===== config.mk =====
export PLATFORM = ihp-sg13g2
export DESIGN_NAME = fetch
export DESIGN_NICKNAME = d
export VERILOG_FILES = /design/src/rtl/fetch.sv
export SDC_FILE = /design/constraint.sdc
export NUM_CORES = 1
export LEC_CHECK = 0
export BUFFER_PORTS_ARGS = -buffer_cell sg13g2_buf_2
export CAP_MARGIN = 40
export CORE_MARGIN = 20
export CORE_UTILIZATION = 50
export CTS_CLUSTER_SIZE = 6
export DETAILED_ROUTE_END_ITERATION = 10
export PLACE_DENSITY = 0.79
export SYNTH_ARGS = -nofsm -noshare
export SYNTH_HDL_FRONTEND = slang
export SYNTH_SLANG_ARGS = --single-unit

===== constraint.sdc =====
create_clock -name clk -period 2 [get_ports clk]
set_clock_uncertainty 0.15 [all_clocks]
set_input_delay 0.4 -clock clk [delete_from_list [all_inputs] [get_ports clk]]
set_output_delay 0.4 -clock clk [all_outputs]
set_load 0.005 [all_outputs]

===== src/rtl/fetch.sv =====
`default_nettype none
// +--------------------------------------------------------------------------+
// | fetch : IF stage - owns the PC, drives imem, loads the IF/ID register     |
// | Rev 1.0 : initial release                                                 |
// +--------------------------------------------------------------------------+
module fetch #(
  parameter logic [31:0] RESET_PC = 32'h0000_0000,
  parameter logic [31:0] INT0_VEC = 32'h0000_0002,
  parameter logic [31:0] INT1_VEC = 32'h0000_0004,
  parameter logic [4:0]  HALT_OP  = 5'b11111
) (
  input  logic        clk,
  input  logic        rst_n,
  input  logic        stall,
  input  logic        Branch,
  input  logic [31:0] BrPC,
  input  logic        intRet,
  input  logic [1:0]  Interrupt,
  output logic [31:0] imemAddr,
  input  logic [31:0] imemData,
  output logic [31:0] inst,
  output logic [31:0] pcOut,
  output logic        instValid,
  output logic        intValid,
  output logic [31:0] retPC,
  output logic [1:0]  intAck
);

  localparam logic [1:0] S_RUN  = 2'd0;
  localparam logic [1:0] S_HALT = 2'd1;
  localparam logic [1:0] S_ISR  = 2'd2;

  logic [1:0]  r_state;
  logic [31:0] r_pc;
  logic [31:0] r_inst;
  logic [31:0] r_pcOut;
  logic        r_instValid;
  logic        r_intValid;
  logic [31:0] r_retPC;
  logic [1:0]  r_intAck;

  logic        w_isHalt;
  logic        w_intAccept;
  logic [1:0]  w_intSel;
  logic [31:0] w_intVec;
  logic [31:0] w_pcInc;

  assign w_isHalt    = (imemData[31:27] == HALT_OP);
  assign w_intAccept = (r_state != S_ISR) && (Interrupt != 2'b00);
  // Line 0 wins when both requests are raised together.
  assign w_intSel    = Interrupt[0] ? 2'b01 : 2'b10;
  assign w_intVec    = Interrupt[0] ? INT0_VEC : INT1_VEC;
  assign w_pcInc     = r_pc + 32'd1;

  always_ff @(posedge clk or negedge rst_n) begin
    if (!rst_n) begin
      r_state     <= S_RUN;
      r_pc        <= RESET_PC;
      r_inst      <= 32'd0;
      r_pcOut     <= 32'd0;
      r_instValid <= 1'b0;
      r_intValid  <= 1'b0;
      r_retPC     <= 32'd0;
      r_intAck    <= 2'b00;
    end else begin
      r_intAck <= 2'b00;
      if (!stall) begin
        if (Branch) begin
          r_pc        <= BrPC;
          r_inst      <= 32'd0;
          r_pcOut     <= r_pc;
          r_instValid <= 1'b0;
          r_intValid  <= 1'b0;
          r_retPC     <= 32'd0;
          if (r_state == S_HALT) r_state <= S_RUN;
        end else if (w_intAccept) begin
          // Marker bubble carries the not-yet-executed PC as return address.
          r_pc        <= w_intVec;
          r_inst      <= 32'd0;
          r_pcOut     <= r_pc;
          r_instValid <= 1'b0;
          r_intValid  <= 1'b1;
          r_retPC     <= r_pc;
          r_intAck    <= w_intSel;
          r_state     <= S_ISR;
        end else begin
          case (r_state)
            S_HALT: begin
              r_inst      <= 32'd0;
              r_pcOut     <= r_pc;
              r_instValid <= 1'b0;
              r_intValid  <= 1'b0;
              r_retPC     <= 32'd0;
            end
            S_ISR: begin
              r_inst      <= imemData;
              r_pcOut     <= r_pc;
              r_instValid <= 1'b1;
              r_intValid  <= 1'b0;
              r_retPC     <= 32'd0;
              r_pc        <= w_pcInc;
              if (intRet) r_state <= S_RUN;
            end
            default: begin
              // HALT still advances the PC once, so it parks on the next word.
              r_inst      <= imemData;
              r_pcOut     <= r_pc;
              r_instValid <= 1'b1;
              r_intValid  <= 1'b0;
              r_retPC     <= 32'd0;
              r_pc        <= w_pcInc;
              r_state     <= w_isHalt ? S_HALT : S_RUN;
            end
          endcase
        end
      end
    end
  end

  assign imemAddr  = r_pc;
  assign inst      = r_inst;
  assign pcOut     = r_pcOut;
  assign instValid = r_instValid;
  assign intValid  = r_intValid;
  assign retPC     = r_retPC;
  assign intAck    = r_intAck;

endmodule
`default_nettype wire


; Word-level counts from Yosys, hierarchy flattened
; Cells that the tools add are included.
[op_classes]
addsub = 1
reduce_logical = 4
mux = 24
eq_ne = 7
n_bitwise = 1
[ops]
columns = operator, n
row1 = 32-bit 2-to-1 mux, 8
row2 = 32-bit by 1-bit adder with 32-bit output (second input constant), 1
row3 = 2-bit 2-to-1 mux, 8
row4 = 1-bit 2-to-1 mux, 6
row5 = 5-bit == test (second input constant), 1
row6 = 4-bit != test (second input constant), 1
row7 = 2-bit one-hot mux with 2 select lines, 1
row8 = 4-bit AND reduction, 1
row9 = 3-bit 2-to-1 mux, 1
row10 = 3-bit != test (second input constant), 1
row11 = 2-bit by 1-bit == test with 1-bit output (second input constant), 1
row12 = 2-bit == test (second input constant), 1
row13 = 2-bit by 1-bit != test with 1-bit output (second input constant), 1
row14 = 2-bit != test (second input constant), 1
row15 = 2-bit AND reduction, 1
row16 = 2-bit nonzero test, 1
row17 = 1-bit logical AND, 1
row18 = 1-bit NOT, 1
[word_totals]
in_bits = 71
reg_bits = 134
output_inout_bits = 132
word_cells = 45

; Depth between registers and ports, before layout
; Gate-level depths: netlist (run 1).
[logic_depth]
depth_word = 5
ltp_mapped = 9
ltp_nobuf = 5

; Least setup slack after synthesis (run 1)
; Ideal clock, no wire load.
[synth_path]
path_kind = input port to flip-flop
start = in Branch
end = reg r_pc[10], in the netlist imemAddr[10]
cell_stages = 7
setup_slack_ps = 487
path_buffers = 4
required_ps = 1724
arrival_time_ps = 1236
cell_sequence = buf_1 -> nor4_1 -> a21o_1 -> buf_1 -> buf_4 -> buf_1 -> o21ai_1
[synth_via]
elab_chain_cells = 2
word_cells_on_any_way = 3
classes_between = eq/ne (1) / mux (1) / reduce/logical (1)
[synth_rtl]
columns = item, line_no
row1 = start: declaration, 15  ; input logic Branch,
row2 = 3-bit != test (no source line), --
row3 = 2-bit AND reduction (no source line), --
row4 = end signal: assignment, 69  ; r_pc <= BrPC;
row5 = end signal: assignment, 78  ; r_pc <= w_intVec;
row6 = end signal: assignment, 101  ; r_pc <= w_pcInc;
row7 = end: declaration, 34  ; logic [31:0] r_pc;
; Several ways; a longest one is shown, not always the timed one.
; A chain may end at the register's enable or synchronous reset.

; Worst setup path after layout (run 1)
[layout_path]
start = reg r_pc[14], in the netlist imemAddr[14]
end = reg r_pc[31], in the netlist imemAddr[31]
[layout_via]
elab_chain_cells = 4
[layout_rtl]
columns = item, line_no
row1 = 32-bit by 1-bit adder with 32-bit output, 53  ; assign w_pcInc = r_pc + 32'd1;
row2 = 32-bit 2-to-1 mux, 87  ; case (r_state)
row3 = 32-bit 2-to-1 mux, 76  ; end else if (w_intAccept) begin
row4 = 32-bit 2-to-1 mux, 68  ; if (Branch) begin
; No other way between the ends. The select of a mux whose other input is x is not followed.

==> out/qor.tcl, run 1 <==
set qor(initial_utilization) 0.523
set qor(area_share_of_the_leading_cell_type_in_the_synthesized_netlist) 0.586
set qor(finalPower_w) 0.00873
set qor(timing.final.crit_share) 0.885
set qor(core-area_um2) 21400
set qor(max_fanout_violation_count) 1
set qor(die_footprint_um2) 36000
set qor(numCtsBuffers) 49
set qor(grt_overflow) 0
set qor(hold-path-endpoint) {intAck[1]}
set qor(synth.cell_area_um2) 11200
set qor(grt_pass1_vias) 5726
set qor(finalWeightedCongestion) 0.554
set qor(dp_hpwl_um) 22600
set qor(fin_tns_setup_ns) 0
set qor(drt-wirelength-per-cell_um) 32.0
set qor(wirelength_um) 29000
set qor(number_of_synthesis_warnings) 1
set qor(number_of_placed_i_o_pins) 203
set qor(worst-slew-pin-transition_ns) 0.446
set qor(fp.dieH_um) 190
set qor(synth_net_count) 696
set qor(cts_max_level) 5
set qor(synth_top_flop_cell) {sg13g2_dfrbpq_1}
set qor(rsz0062_at_grt) {false}
set qor(antenna_found_initial) 0
set qor(run_status) {complete, but fails checks}
set qor(power_density_nw_per_um2) 598
set qor(final_core_utilization) 0.681
set qor(finalMaxSlewViolations) 0
set qor(routed-wl-metal3_um) 11900
set qor(fmax_ghz) 0.565
set qor(synthMostInstantiatedCell) {sg13g2_dfrbpq_1}
set qor(fill_cells) 991
set qor(antenna_cells) 0
set qor(rows) 38
set qor(timing.rr.end) {imemAddr[31]}
set qor(ant_nets) 0
set qor(route.vias.total) 5827
set qor(synth.lib_cells_used.distinct) 31
set qor(max-slew-margin-rel) 0.822
set qor(total_of_hold_buffers_inserted_after_clock_tree_synthesis) 0
set qor(layout.area.seq_um2) 6560
set qor(critical_path_arrival_ns) 1.86
set qor(grt_start_max_net_pins) 17
set qor(cts_tree) {done}
set qor(crit_path_start_kind) {flop}
set qor(synth.cells.most_frequent) {sg13g2_dfrbpq_1 (134), sg13g2_a22oi_1 (85), sg13g2_inv_1 (76)}
set qor(routed_via_density) 6.44
set qor(r2r_setup_slack_ns) 0.23
set qor(finalNetCount) 972
set qor(metal4RoutedLength_um) 1410
set qor(area_of_combinational_cells_with_multiple_inputs_um2) 3590
set qor(synth_sequential_area_ratio) 0.586
set qor(timing.critical_path.required_ns) 2.09
set qor(r2r_cells) 6
set qor(worstHoldPathCells) 2
set qor(synth_area_per_inst_um2) 17.9
set qor(post_cts.repair.setup_buffers) 0
set qor(drtPass1Iterations) 5
set qor(timing_worst_setup_path_type) {reg2reg}
set qor(finalHoldViolations) 0
set qor(yosysTopAreaCell) {sg13g2_dfrbpq_1}
set qor(fp.dieW_um) 190
set qor(initialDrtViolationCount) 324
set qor(failing_checks) {max-fanout violations}
set qor(tapCellCount) 0
set qor(post_synth_inst_count) 625
set qor(post_cts.resized_instances) 0
set qor(netlist_top_cells_area) {sg13g2_dfrbpq_1 (59%), sg13g2_a22oi_1 (8.2%), sg13g2_o21ai_1 (3.9%)}
set qor(path_max_fanout) 7
set qor(clk_path_buf_depth) 3
set qor(p_leak_nw) 545
set qor(buffer_ports.inserted) 202
set qor(top_layer_used) {Metal4}
set qor(clkTransAtPathRegs_ns) 0.03
set qor(power.ir.vdd_worst_mv) 7.38
set qor(worstSetupEndpointType) {flop}
set qor(ys_seq_elements) 134
set qor(cts.sink_count) 134
set qor(finalWorstPathRequiredPeriod_ns) 1.77
set qor(hold_start) {Interrupt[0]}
set qor(hold_class) {in2reg}
set qor(worstSkewPairLatency_ns) 0.37
set qor(layout-area-overhead-vs-synth_pct) 30.3
set qor(maxCapViolations) 0
set qor(critical_path.reg2reg.startpoint) {imemAddr[14]}
set qor(groute.usage.overall) 0.106
set qor(clock-root-buffer) {sg13g2_buf_8}
set qor(detail_route.drc_violations) 0
set qor(dpl_worst_slack_ns) 0.260
set qor(grt_pass1_wl_um) 42900
set qor(setup_slack_ns) 0.230
set qor(final_layout_size_suffix_gt1_frac) 0.294
set qor(setup_viol) 0
set qor(wl_metal2_um) 15600
## per-layer routing
metal   global-route usage  vias to the layer above
Metal1                   -                     2847
Metal2               0.280                     2747
Metal3               0.154                      233
Metal4             0.00495                        0
Metal5                   0                        -
## cells in the final DEF (no fill, tap or decap), drive strengths merged
cell / instances
and2: 9
nand3b: 4
nand2b: 3
mux2: 21
o21ai: 48
or3: 1
nor2: 16
a221oi: 1
a21o: 9
nand4: 20
or4: 2
and4: 4
buf: 339
nor2b: 4
a22oi: 85
nand3: 35
and3: 3
nand2: 45
nor3: 14
a21oi: 18
dfrbpq: 134
or2: 2
nor4: 6
inv: 82
## stage by stage
step / hold WS [ns] / area (um^2) / std cells
4_1_cts: 0.0143 / 14600 / 905
5_1_grt: 0.0257 / 14600 / 905
2_1_floorplan: 0.126 / 11200 / 625
3_3_place_gp: 0.130 / 13100 / 850
6_report: 0.0395 / 14600 / 905
3_5_place_dp: 0.131 / 13100 / 850
## how the worst max path moves through the flow
stage               cells past startpoint         start           end
finish                                  6  imemAddr[14]  imemAddr[31]
global route                            6  imemAddr[12]  imemAddr[31]
CTS                                     6  imemAddr[13]  imemAddr[31]
detailed placement                      6  imemAddr[13]  imemAddr[31]
global placement                        7  Interrupt[0]  imemAddr[18]
floorplan                               7        Branch  imemAddr[10]
## cells by family (layout without fill, tap and decap cells)
family                 after synthesis  count (layout)  synth area share
AO/OA/AOI/OAI                      161             161             0.147
flip-flops                         134             134             0.586
AND/OR/NAND/NOR                    168             168             0.139
buffers and inverters              141             421            0.0941
multiplexers                        21              21            0.0342
## state kept, by name, indices dropped and copies added (netlist names)
| register | count |
|---|---|
| retPC | 32 |
| intValid | 1 |
| inst | 32 |
| pcOut | 32 |
| r_state | 2 |
| intAck | 2 |
| imemAddr | 32 |
| instValid | 1 |
## power by group
part | switching, W | internal, W | total [W]
sequential | 0.000230 | 0.00417 | 0.00440
clock | 0.000980 | 0.00238 | 0.00336
combinational | 0.000516 | 0.000461 | 0.000977
total | 0.00173 | 0.00701 | 0.00873
## layout make-up
type | count | share of cell area
Clock inverter | 6 | 0.00224
Multi-Input combinational cell | 350 | 0.246
Sequential cell | 134 | 0.449
Inverter | 76 | 0.0283
Timing Repair Buffer | 290 | 0.171
Clock buffer | 49 | 0.103
## critical path, stage by stage, from the launching register on
cell	delay, ns
sg13g2_dfrbpq_1	0.24
sg13g2_nand4_1	0.33
sg13g2_buf_1	0.16
sg13g2_nor4_2	0.20
sg13g2_nand4_1	0.26
sg13g2_or4_1	0.24
sg13g2_nand3_1	0.05
Note: power is estimated with default switching activity, not from simulation.
==> run 2: changes to the inputs <==
- clock period: 2 -> 2.25 ns (I/O delays scaled with it)
==> out/qor.tcl, run 2 (synthesis results as in run 1) <==
set qor(cts_tree) {done} ;# unchanged
set qor(timing_worst_setup_path_type) {reg2reg} ;# unchanged
set qor(failing_checks) {max-fanout violations} ;# unchanged
set qor(layout_common_cells) {sg13g2_buf_2 (208), sg13g2_dfrbpq_1 (134), sg13g2_a22oi_1 (85), sg13g2_inv_1 (82), sg13g2_buf_1 (81)} ;# was sg13g2_buf_2 (211), sg13g2_dfrbpq_1 (134), sg13g2_a22oi_1 (85), sg13g2_inv_1 (82), sg13g2_buf_1 (78)
set qor(grt_pass1_vias) 5628 ;# was 5726
set qor(fp.dieW_um) 190 ;# unchanged
set qor(grt_overflow) 0 ;# unchanged
set qor(worstSetupEndpointType) {flop} ;# unchanged
set qor(layout-area-overhead-vs-synth_pct) 30.1 ;# was 30.3%
set qor(seqPwrFrac) 0.504 ;# about the same
set qor(number_of_placed_i_o_pins) 203 ;# unchanged
set qor(antenna_cells) 0 ;# unchanged
set qor(clk_path_buf_depth) 3 ;# unchanged
set qor(sw_frac_of_total) 0.198 ;# about the same
set qor(crit_path_start_kind) {flop} ;# unchanged
set qor(buffer_ports.inserted) 202 ;# unchanged
set qor(wirelength_um) 28800 ;# was 29000 um
set qor(core-area_um2) 21400 ;# unchanged
set qor(detail_route.drc_violations) 0 ;# unchanged
set qor(cts.sink_count) 134 ;# unchanged
set qor(top_family_by_delay_on_critical_path) {simple AND/OR/NAND/NOR gates} ;# unchanged
set qor(clkTransAtPathRegs_ns) 0.03 ;# about the same
set qor(initial_utilization) 0.523 ;# unchanged
set qor(slowest_stage) {sg13g2_nor4_1} ;# was sg13g2_nand4_1
set qor(numCtsBuffers) 49 ;# unchanged
set qor(rsz0062_at_grt) {false} ;# unchanged
set qor(grt_pass1_wl_um) 42600 ;# was 42900 um
set qor(total_of_hold_buffers_inserted_after_clock_tree_synthesis) 0 ;# unchanged
set qor(route.vias.total) 5813 ;# was 5827
set qor(cts_max_level) 5 ;# unchanged
set qor(p_leak_nw) 542 ;# was 545 nW
set qor(worst-slew-pin-transition_ns) 0.507 ;# was 0.446 ns
set qor(maxCapViolations) 0 ;# unchanged
set qor(leading_cell_type_in_the_layout_fill_and_taps_excluded) {sg13g2_buf_2} ;# unchanged
set qor(timing.final.crit_share) 0.816 ;# was 0.885
set qor(finalMaxSlewViolations) 0 ;# unchanged
set qor(finalHoldViolations) 0 ;# unchanged
set qor(run_status) {complete, but fails checks} ;# unchanged
set qor(fill_cells) 1002 ;# was 991
set qor(fp.dieH_um) 190 ;# unchanged
set qor(tapCellCount) 0 ;# unchanged
set qor(relative_contribution_of_the_clock_network_to_total_power) 0.385 ;# was 0.384
set qor(clock-root-buffer) {sg13g2_buf_8} ;# unchanged
set qor(ant_nets) 0 ;# unchanged
set qor(finalNetCount) 971 ;# was 972
set qor(hold_class) {in2reg} ;# unchanged
set qor(finalWorstPathRequiredPeriod_ns) 1.84 ;# was 1.77 ns
set qor(share_of_power_burned_in_combinational_logic) 0.111 ;# was 0.112
set qor(drtPass1Iterations) 5 ;# unchanged
set qor(fmax_ghz) 0.545 ;# was 0.565 GHz
set qor(fin_tns_setup_ns) 0 ;# unchanged
set qor(worstPathCellList) {nand3_1, nor4_1, nand4_1, or4_1, nand3_1} ;# was nand4_1, buf_1, nor4_2, nand4_1, or4_1, nand3_1
set qor(routed_via_density) 6.43 ;# was 6.44
set qor(post_cts.resized_instances) 0 ;# unchanged
set qor(die_footprint_um2) 36000 ;# unchanged
set qor(groute.usage.overall) 0.105 ;# was 0.106
set qor(rows) 38 ;# unchanged
set qor(final_cell_area_um2) 14600 ;# about the same
set qor(grt_start_max_net_pins) 17 ;# unchanged
set qor(placedInstanceArea_um2) 13000 ;# was 13100 um^2
set qor(max-slew-margin-rel) 0.798 ;# was 0.822
set qor(peak_per_stage_delay_on_the_critical_path_ns) 0.48 ;# was 0.33 ns
set qor(critical_path_arrival_ns) 1.93 ;# was 1.86 ns
set qor(drt-wirelength-per-cell_um) 31.9 ;# was 32.0 um
set qor(intPower_w) 0.00622 ;# was 0.00701 W
set qor(path_max_fanout) 8 ;# was 7
set qor(p_switching_w) 0.00154 ;# was 0.00173 W
set qor(worstSkewPairLatency_ns) 0.37 ;# about the same
set qor(initialDrtViolationCount) 431 ;# was 324
set qor(power_density_nw_per_um2) 533 ;# was 598 nW/um^2
set qor(setup_viol) 0 ;# unchanged
set qor(power.ir.vdd_worst_mv) 12.9 ;# was 7.38 mV
set qor(post_cts.repair.setup_buffers) 0 ;# unchanged
set qor(layout.area.seq_um2) 6560 ;# unchanged
set qor(antenna_found_initial) 0 ;# unchanged
set qor(max_fanout_violation_count) 1 ;# unchanged
set qor(crit_top_cell) {sg13g2_nand3_1} ;# was sg13g2_nand4_1
set qor(area_of_combinational_cells_with_multiple_inputs_um2) 3590 ;# unchanged
set qor(critical_path.n_buffers_inverters) 0 ;# was 1
set qor(finalWeightedCongestion) 0.556 ;# was 0.554
set qor(timing.critical_path.required_ns) 2.34 ;# was 2.09 ns
set qor(dp_hpwl_um) 22400 ;# was 22600 um
set qor(final_layout_size_suffix_gt1_frac) 0.290 ;# was 0.294
==> run 2: layout make-up <==
cell class                 instances  area share
timing repair buffer             289       0.170
clock buffer                      49       0.103
sequential                       134       0.450
clock inverter                     6     0.00224
multi-input combinational        350       0.246
inverter                          76      0.0284
==> run 2: per-layer routing <==
layer	vias up	routed length (um)	GRT usage
Metal5	-	26	0
Metal4	2	1260	0.00210
Metal3	218	12100	0.153
Metal2	2752	15400	0.280
Metal1	2841	-	-
==> run 2: final timing paths <==
check | from | to | slack [ns] | cells after the start
max | imemAddr[1] | imemAddr[31] | 0.41 | 5
min | Interrupt[0] | intAck[1] | 0.09 | 2
max reg2reg | imemAddr[1] | imemAddr[31] | 0.41 | 5
min reg2reg | pcOut[14] | pcOut[14] | 0.14 | 2
max in group asynchronous | rst_n | pcOut[16] | 1.13 | 4
min in group asynchronous | rst_n | pcOut[11] | 0.34 | 2
==> run 2: through the flow <==
step           setup slack [ns]  utilization  cells  power (W)  hold WS (ns)
5_1_grt                   0.305        0.680    904    0.00803        0.0668
2_1_floorplan             0.687            -    625    0.00431         0.126
3_5_place_dp              0.413        0.608    849    0.00479         0.136
3_3_place_gp              0.468        0.608    849    0.00476         0.132
4_1_cts                   0.447        0.680    904    0.00779        0.0704
6_report                  0.414        0.680    904    0.00777        0.0875
==> run 2: power groups by stage <==
| stage | registers (W) | logic, W | clock network, W |
|---|---|---|---|
| floorplan | 0.00386 | 0.000446 | 0 |
| global placement | 0.00391 | 0.000842 | 0 |
| detailed placement | 0.00393 | 0.000865 | 0 |
| CTS | 0.00391 | 0.000871 | 0.00300 |
| global route | 0.00394 | 0.000956 | 0.00313 |
| finish | 0.00391 | 0.000864 | 0.00299 |
==> run 3: changes to the inputs <==
- ABC_AREA: not set -> 1
- CORE_UTILIZATION: 50 -> 47
- PLACE_DENSITY: 0.79 -> 0.78
- clock period: 2.25 -> 1.6 ns (I/O delays scaled with it)
==> out/qor.tcl, run 3 <==
set qor(run_status) {complete, but fails checks} ;# unchanged
set qor(failing_checks) {max-fanout violations, negative setup slack} ;# was max-fanout violations
set qor(synthMostInstantiatedCell) {sg13g2_nand2_1} ;# was sg13g2_dfrbpq_1
set qor(timing_worst_setup_path_type) {reg2reg} ;# unchanged
set qor(area_share_of_the_leading_cell_type_in_the_synthesized_netlist) 0.615 ;# was 0.586
set qor(finalNetCount) 1115 ;# was 971
set qor(finalWeightedCongestion) 0.600 ;# was 0.556
set qor(initial_utilization) 0.482 ;# was 0.523
set qor(dpl_worst_slack_ns) -0.763 ;# was 0.413 ns
set qor(fp.dieW_um) 191 ;# was 190 um
set qor(max_fanout_violation_count) 1 ;# unchanged
set qor(finalMaxSlewViolations) 0 ;# unchanged
set qor(routed-wl-metal3_um) 13000 ;# was 12100 um
set qor(portion_of_netlist_area_occupied_by_mux_cells) 0 ;# was 0.0342
set qor(timing.final.crit_share) 1.51 ;# was 0.816
set qor(crit_path_start_kind) {flop} ;# unchanged
set qor(synth.cell_area_um2) 10700 ;# was 11200 um^2
set qor(core-area_um2) 22100 ;# was 21400 um^2
set qor(clock-root-buffer) {sg13g2_buf_8} ;# unchanged
set qor(post_synthesis_share_of_cell_area_spent_on_xor_and_xnor_gates) 0 ;# unchanged
set qor(post_synth_inst_count) 646 ;# was 625
set qor(worstSetupEndpoint) {imemAddr[31]} ;# unchanged
set qor(synth_top_flop_cell) {sg13g2_dfrbpq_1} ;# unchanged
set qor(cts_tree) {done} ;# unchanged
set qor(grt_overflow) 0 ;# unchanged
set qor(rows) 39 ;# was 38
set qor(critical_path_arrival_ns) 2.50 ;# was 1.93 ns
set qor(leading_cell_type_in_the_layout_fill_and_taps_excluded) {sg13g2_buf_2} ;# unchanged
set qor(antenna_found_initial) 0 ;# unchanged
set qor(cts.sink_count) 134 ;# unchanged
set qor(path_max_fanout) 3 ;# was 8
set qor(fp.dieH_um) 191 ;# was 190 um
set qor(setup_slack_ns) -0.817 ;# was 0.414 ns
set qor(numCtsBuffers) 49 ;# unchanged
set qor(yosysTopAreaCell) {sg13g2_dfrbpq_1} ;# unchanged
set qor(max-slew-margin-rel) 0.906 ;# was 0.798
set qor(critical_path.reg2reg.startpoint) {imemAddr[1]} ;# unchanged
set qor(number_of_placed_i_o_pins) 203 ;# unchanged
set qor(groute.usage.overall) 0.102 ;# was 0.105
set qor(fmax_ghz) 0.414 ;# was 0.545 GHz
set qor(synth_area_per_inst_um2) 16.5 ;# was 17.9 um^2
set qor(synth_comb_area_leader) {compound AO/OA/AOI/OAI gates} ;# unchanged
set qor(synth_net_count) 717 ;# was 696
set qor(final_cell_area_um2) 15600 ;# was 14600 um^2
set qor(antenna_cells) 0 ;# unchanged
set qor(initialDrtViolationCount) 354 ;# was 431
set qor(wirelength_um) 28400 ;# was 28800 um
set qor(grt_pass1_vias) 5842 ;# was 5628
set qor(grt_pass1_wl_um) 41900 ;# was 42600 um
set qor(drt-wirelength-per-cell_um) 27.1 ;# was 31.9 um
set qor(dp_hpwl_um) 21000 ;# was 22400 um
set qor(fill_cells) 1003 ;# was 1002
set qor(ys_seq_elements) 134 ;# unchanged
set qor(synth.lib_cells_used.distinct) 24 ;# was 31
set qor(timing.rr.end) {imemAddr[31]} ;# unchanged
set qor(crit_top_cell) {sg13g2_nor3_2} ;# was sg13g2_nand3_1
set qor(grt_start_max_net_pins) 17 ;# unchanged
set qor(clkTransAtPathRegs_ns) 0.03 ;# about the same
set qor(wl_metal2_um) 14700 ;# was 15400 um
set qor(worstSetupEndpointType) {flop} ;# unchanged
set qor(synth_simple_gate_area_frac) 0.154 ;# was 0.139
set qor(number_of_synthesis_warnings) 1 ;# unchanged
set qor(hold_start) {BrPC[26]} ;# was Interrupt[0]
set qor(timing.critical_path.required_ns) 1.68 ;# was 2.34 ns
set qor(placedInstanceArea_um2) 13300 ;# was 13000 um^2
set qor(worstPathCellList) {nand2_2, nor3_2, nand4_1, nor3_2, nand4_1, nor3_2, nand4_1, buf_2, nor3_2, nand3_1, buf_4, nor3_2, nand3_1, nor3_2, nand2_2, nand2_2, nand3_1, a21oi_1} ;# was nand3_1, nor4_1, nand4_1, or4_1, nand3_1
set qor(netlist_top_cells_area) {sg13g2_dfrbpq_1 (61%), sg13g2_nand2_1 (9.3%), sg13g2_o21ai_1 (9.1%)} ;# was sg13g2_dfrbpq_1 (59%), sg13g2_a22oi_1 (8.2%), sg13g2_o21ai_1 (3.9%)
set qor(finalHoldViolations) 0 ;# unchanged
set qor(finalPower_w) 0.0107 ;# was 0.00777 W
set qor(metal4RoutedLength_um) 628 ;# was 1260 um
set qor(buffer_ports.inserted) 202 ;# unchanged
set qor(clk_path_buf_depth) 3 ;# unchanged
set qor(ant_nets) 0 ;# unchanged
set qor(final_layout_size_suffix_gt1_frac) 0.305 ;# was 0.290
set qor(power.ir.vdd_worst_mv) 15.2 ;# was 12.9 mV
set qor(peak_per_stage_delay_on_the_critical_path_ns) 0.18 ;# was 0.48 ns
set qor(fin_tns_setup_ns) -9.03 ;# was 0 ns
set qor(layout_common_cells) {sg13g2_buf_2 (214), sg13g2_dfrbpq_1 (131), sg13g2_nand2_1 (127), sg13g2_buf_1 (126), sg13g2_o21ai_1 (107)} ;# was sg13g2_buf_2 (208), sg13g2_dfrbpq_1 (134), sg13g2_a22oi_1 (85), sg13g2_inv_1 (82), sg13g2_buf_1 (81)
set qor(setup_viol) 18 ;# was 0
set qor(worst_setup_path_startpoint) {imemAddr[1]} ;# unchanged
set qor(rsz0062_at_grt) {true} ;# was false
set qor(p_leak_nw) 543 ;# was 542 nW
set qor(worstSkewPairLatency_ns) 0.36 ;# was 0.37 ns
set qor(finalWorstPathRequiredPeriod_ns) 2.42 ;# was 1.84 ns
set qor(r2r_cells) 18 ;# was 5
set qor(worst-slew-pin-transition_ns) 0.236 ;# was 0.507 ns
set qor(route.vias.total) 5837 ;# was 5813
set qor(tapCellCount) 0 ;# unchanged
set qor(routed_via_density) 5.57 ;# was 6.43
set qor(drtPass1Iterations) 4 ;# was 5
set qor(hold_class) {in2reg} ;# unchanged
set qor(compound_cell_area_share_of_the_yosys_netlist) 0.155 ;# was 0.147
set qor(slowest_stage) {sg13g2_dfrbpq_2} ;# was sg13g2_nor4_1
set qor(detail_route.drc_violations) 0 ;# unchanged
set qor(synth_sequential_area_ratio) 0.615 ;# was 0.586
set qor(cts_max_level) 5 ;# unchanged
set qor(r2r_setup_slack_ns) -0.82 ;# was 0.41 ns
set qor(maxCapViolations) 0 ;# unchanged
set qor(final_core_utilization) 0.704 ;# was 0.680
set qor(layout-area-overhead-vs-synth_pct) 46.1 ;# was 30.1%
set qor(die_footprint_um2) 36400 ;# was 36000 um^2
set qor(power_density_nw_per_um2) 689 ;# was 533 nW/um^2
set qor(synth.cells.most_frequent) {sg13g2_nand2_1 (137), sg13g2_dfrbpq_1 (134), sg13g2_o21ai_1 (107)} ;# was sg13g2_dfrbpq_1 (134), sg13g2_a22oi_1 (85), sg13g2_inv_1 (76)
## run 3: changes by cell type after synthesis, sizes merged, moves of 16 or more
cell and change:
nand2 +94, mux2 -21, o21ai +59, nand4 -16, buf -28, a22oi -58
inv +19, a21oi +20
## run 3: logic make-up after synthesis
family,Yosys count
DFF,134
and+or+nand+nor,205
AOI/OAI and AO/OA,175
buffers and inverters,132
## run 3: final cells by class
cell class              instances  area, um^2  area share
inverters                      95         555      0.0356
clock buffers                  49        1500      0.0964
multi-input cells             380        3350       0.215
clock inverters                 6        32.7     0.00209
flip-flops and latches        134        6570       0.421
repair buffers                384        3580       0.230
## run 3: worst min path at each step
stage	cells past startpoint	slack (ns)	to
2_1_floorplan	2	0.13	pcOut[2]
3_3_place_gp	2	0.13	retPC[10]
3_5_place_dp	2	0.13	inst[21]
4_1_cts	3	0.01	imemAddr[20]
5_1_grt	3	0.02	imemAddr[20]
6_report	3	0.03	imemAddr[26]
## run 3: per-layer routing
metal / track usage / vias up / part of all wire
Metal1: - / 3042 / -
Metal3: 0.166 / 154 / 0.46
Metal4: 0.000986 / 2 / 0.022
Metal5: 0 / - / 0.00014
Metal2: 0.250 / 2639 / 0.52
## run 3: critical path: cells and delay by family, from the launching register on
kind	cells	cell delay, ns
AND/OR/NAND/NOR	15	1.68
flip-flops	1	0.18
buffers and inverters	2	0.22
AO/OA/AOI/OAI	1	0.07
## run 3: stage by stage
step / std cells / hold WS [ns]
after global routing: 1048 / 0.0205
after global placement: 946 / 0.127
after CTS: 1051 / 0.0103
after detailed placement: 946 / 0.131
final: 1048 / 0.0292
after floorplan: 646 / 0.126
## run 3: timing repair
action                     in CTS  in global routing
setup endpoints to repair      18                 28
hold buffers                   33                  0
resized for setup              14                 18
setup buffers                  23                  9
pin swaps                       6                 12
gates cloned                    0                  0
hold endpoints to repair       34                  0
## run 3: power by group
part	switching [W]	internal, W
Combinational	0.000699	0.000574
Sequential	0.000179	0.00512
Clock	0.00121	0.00297
Total	0.00209	0.00866
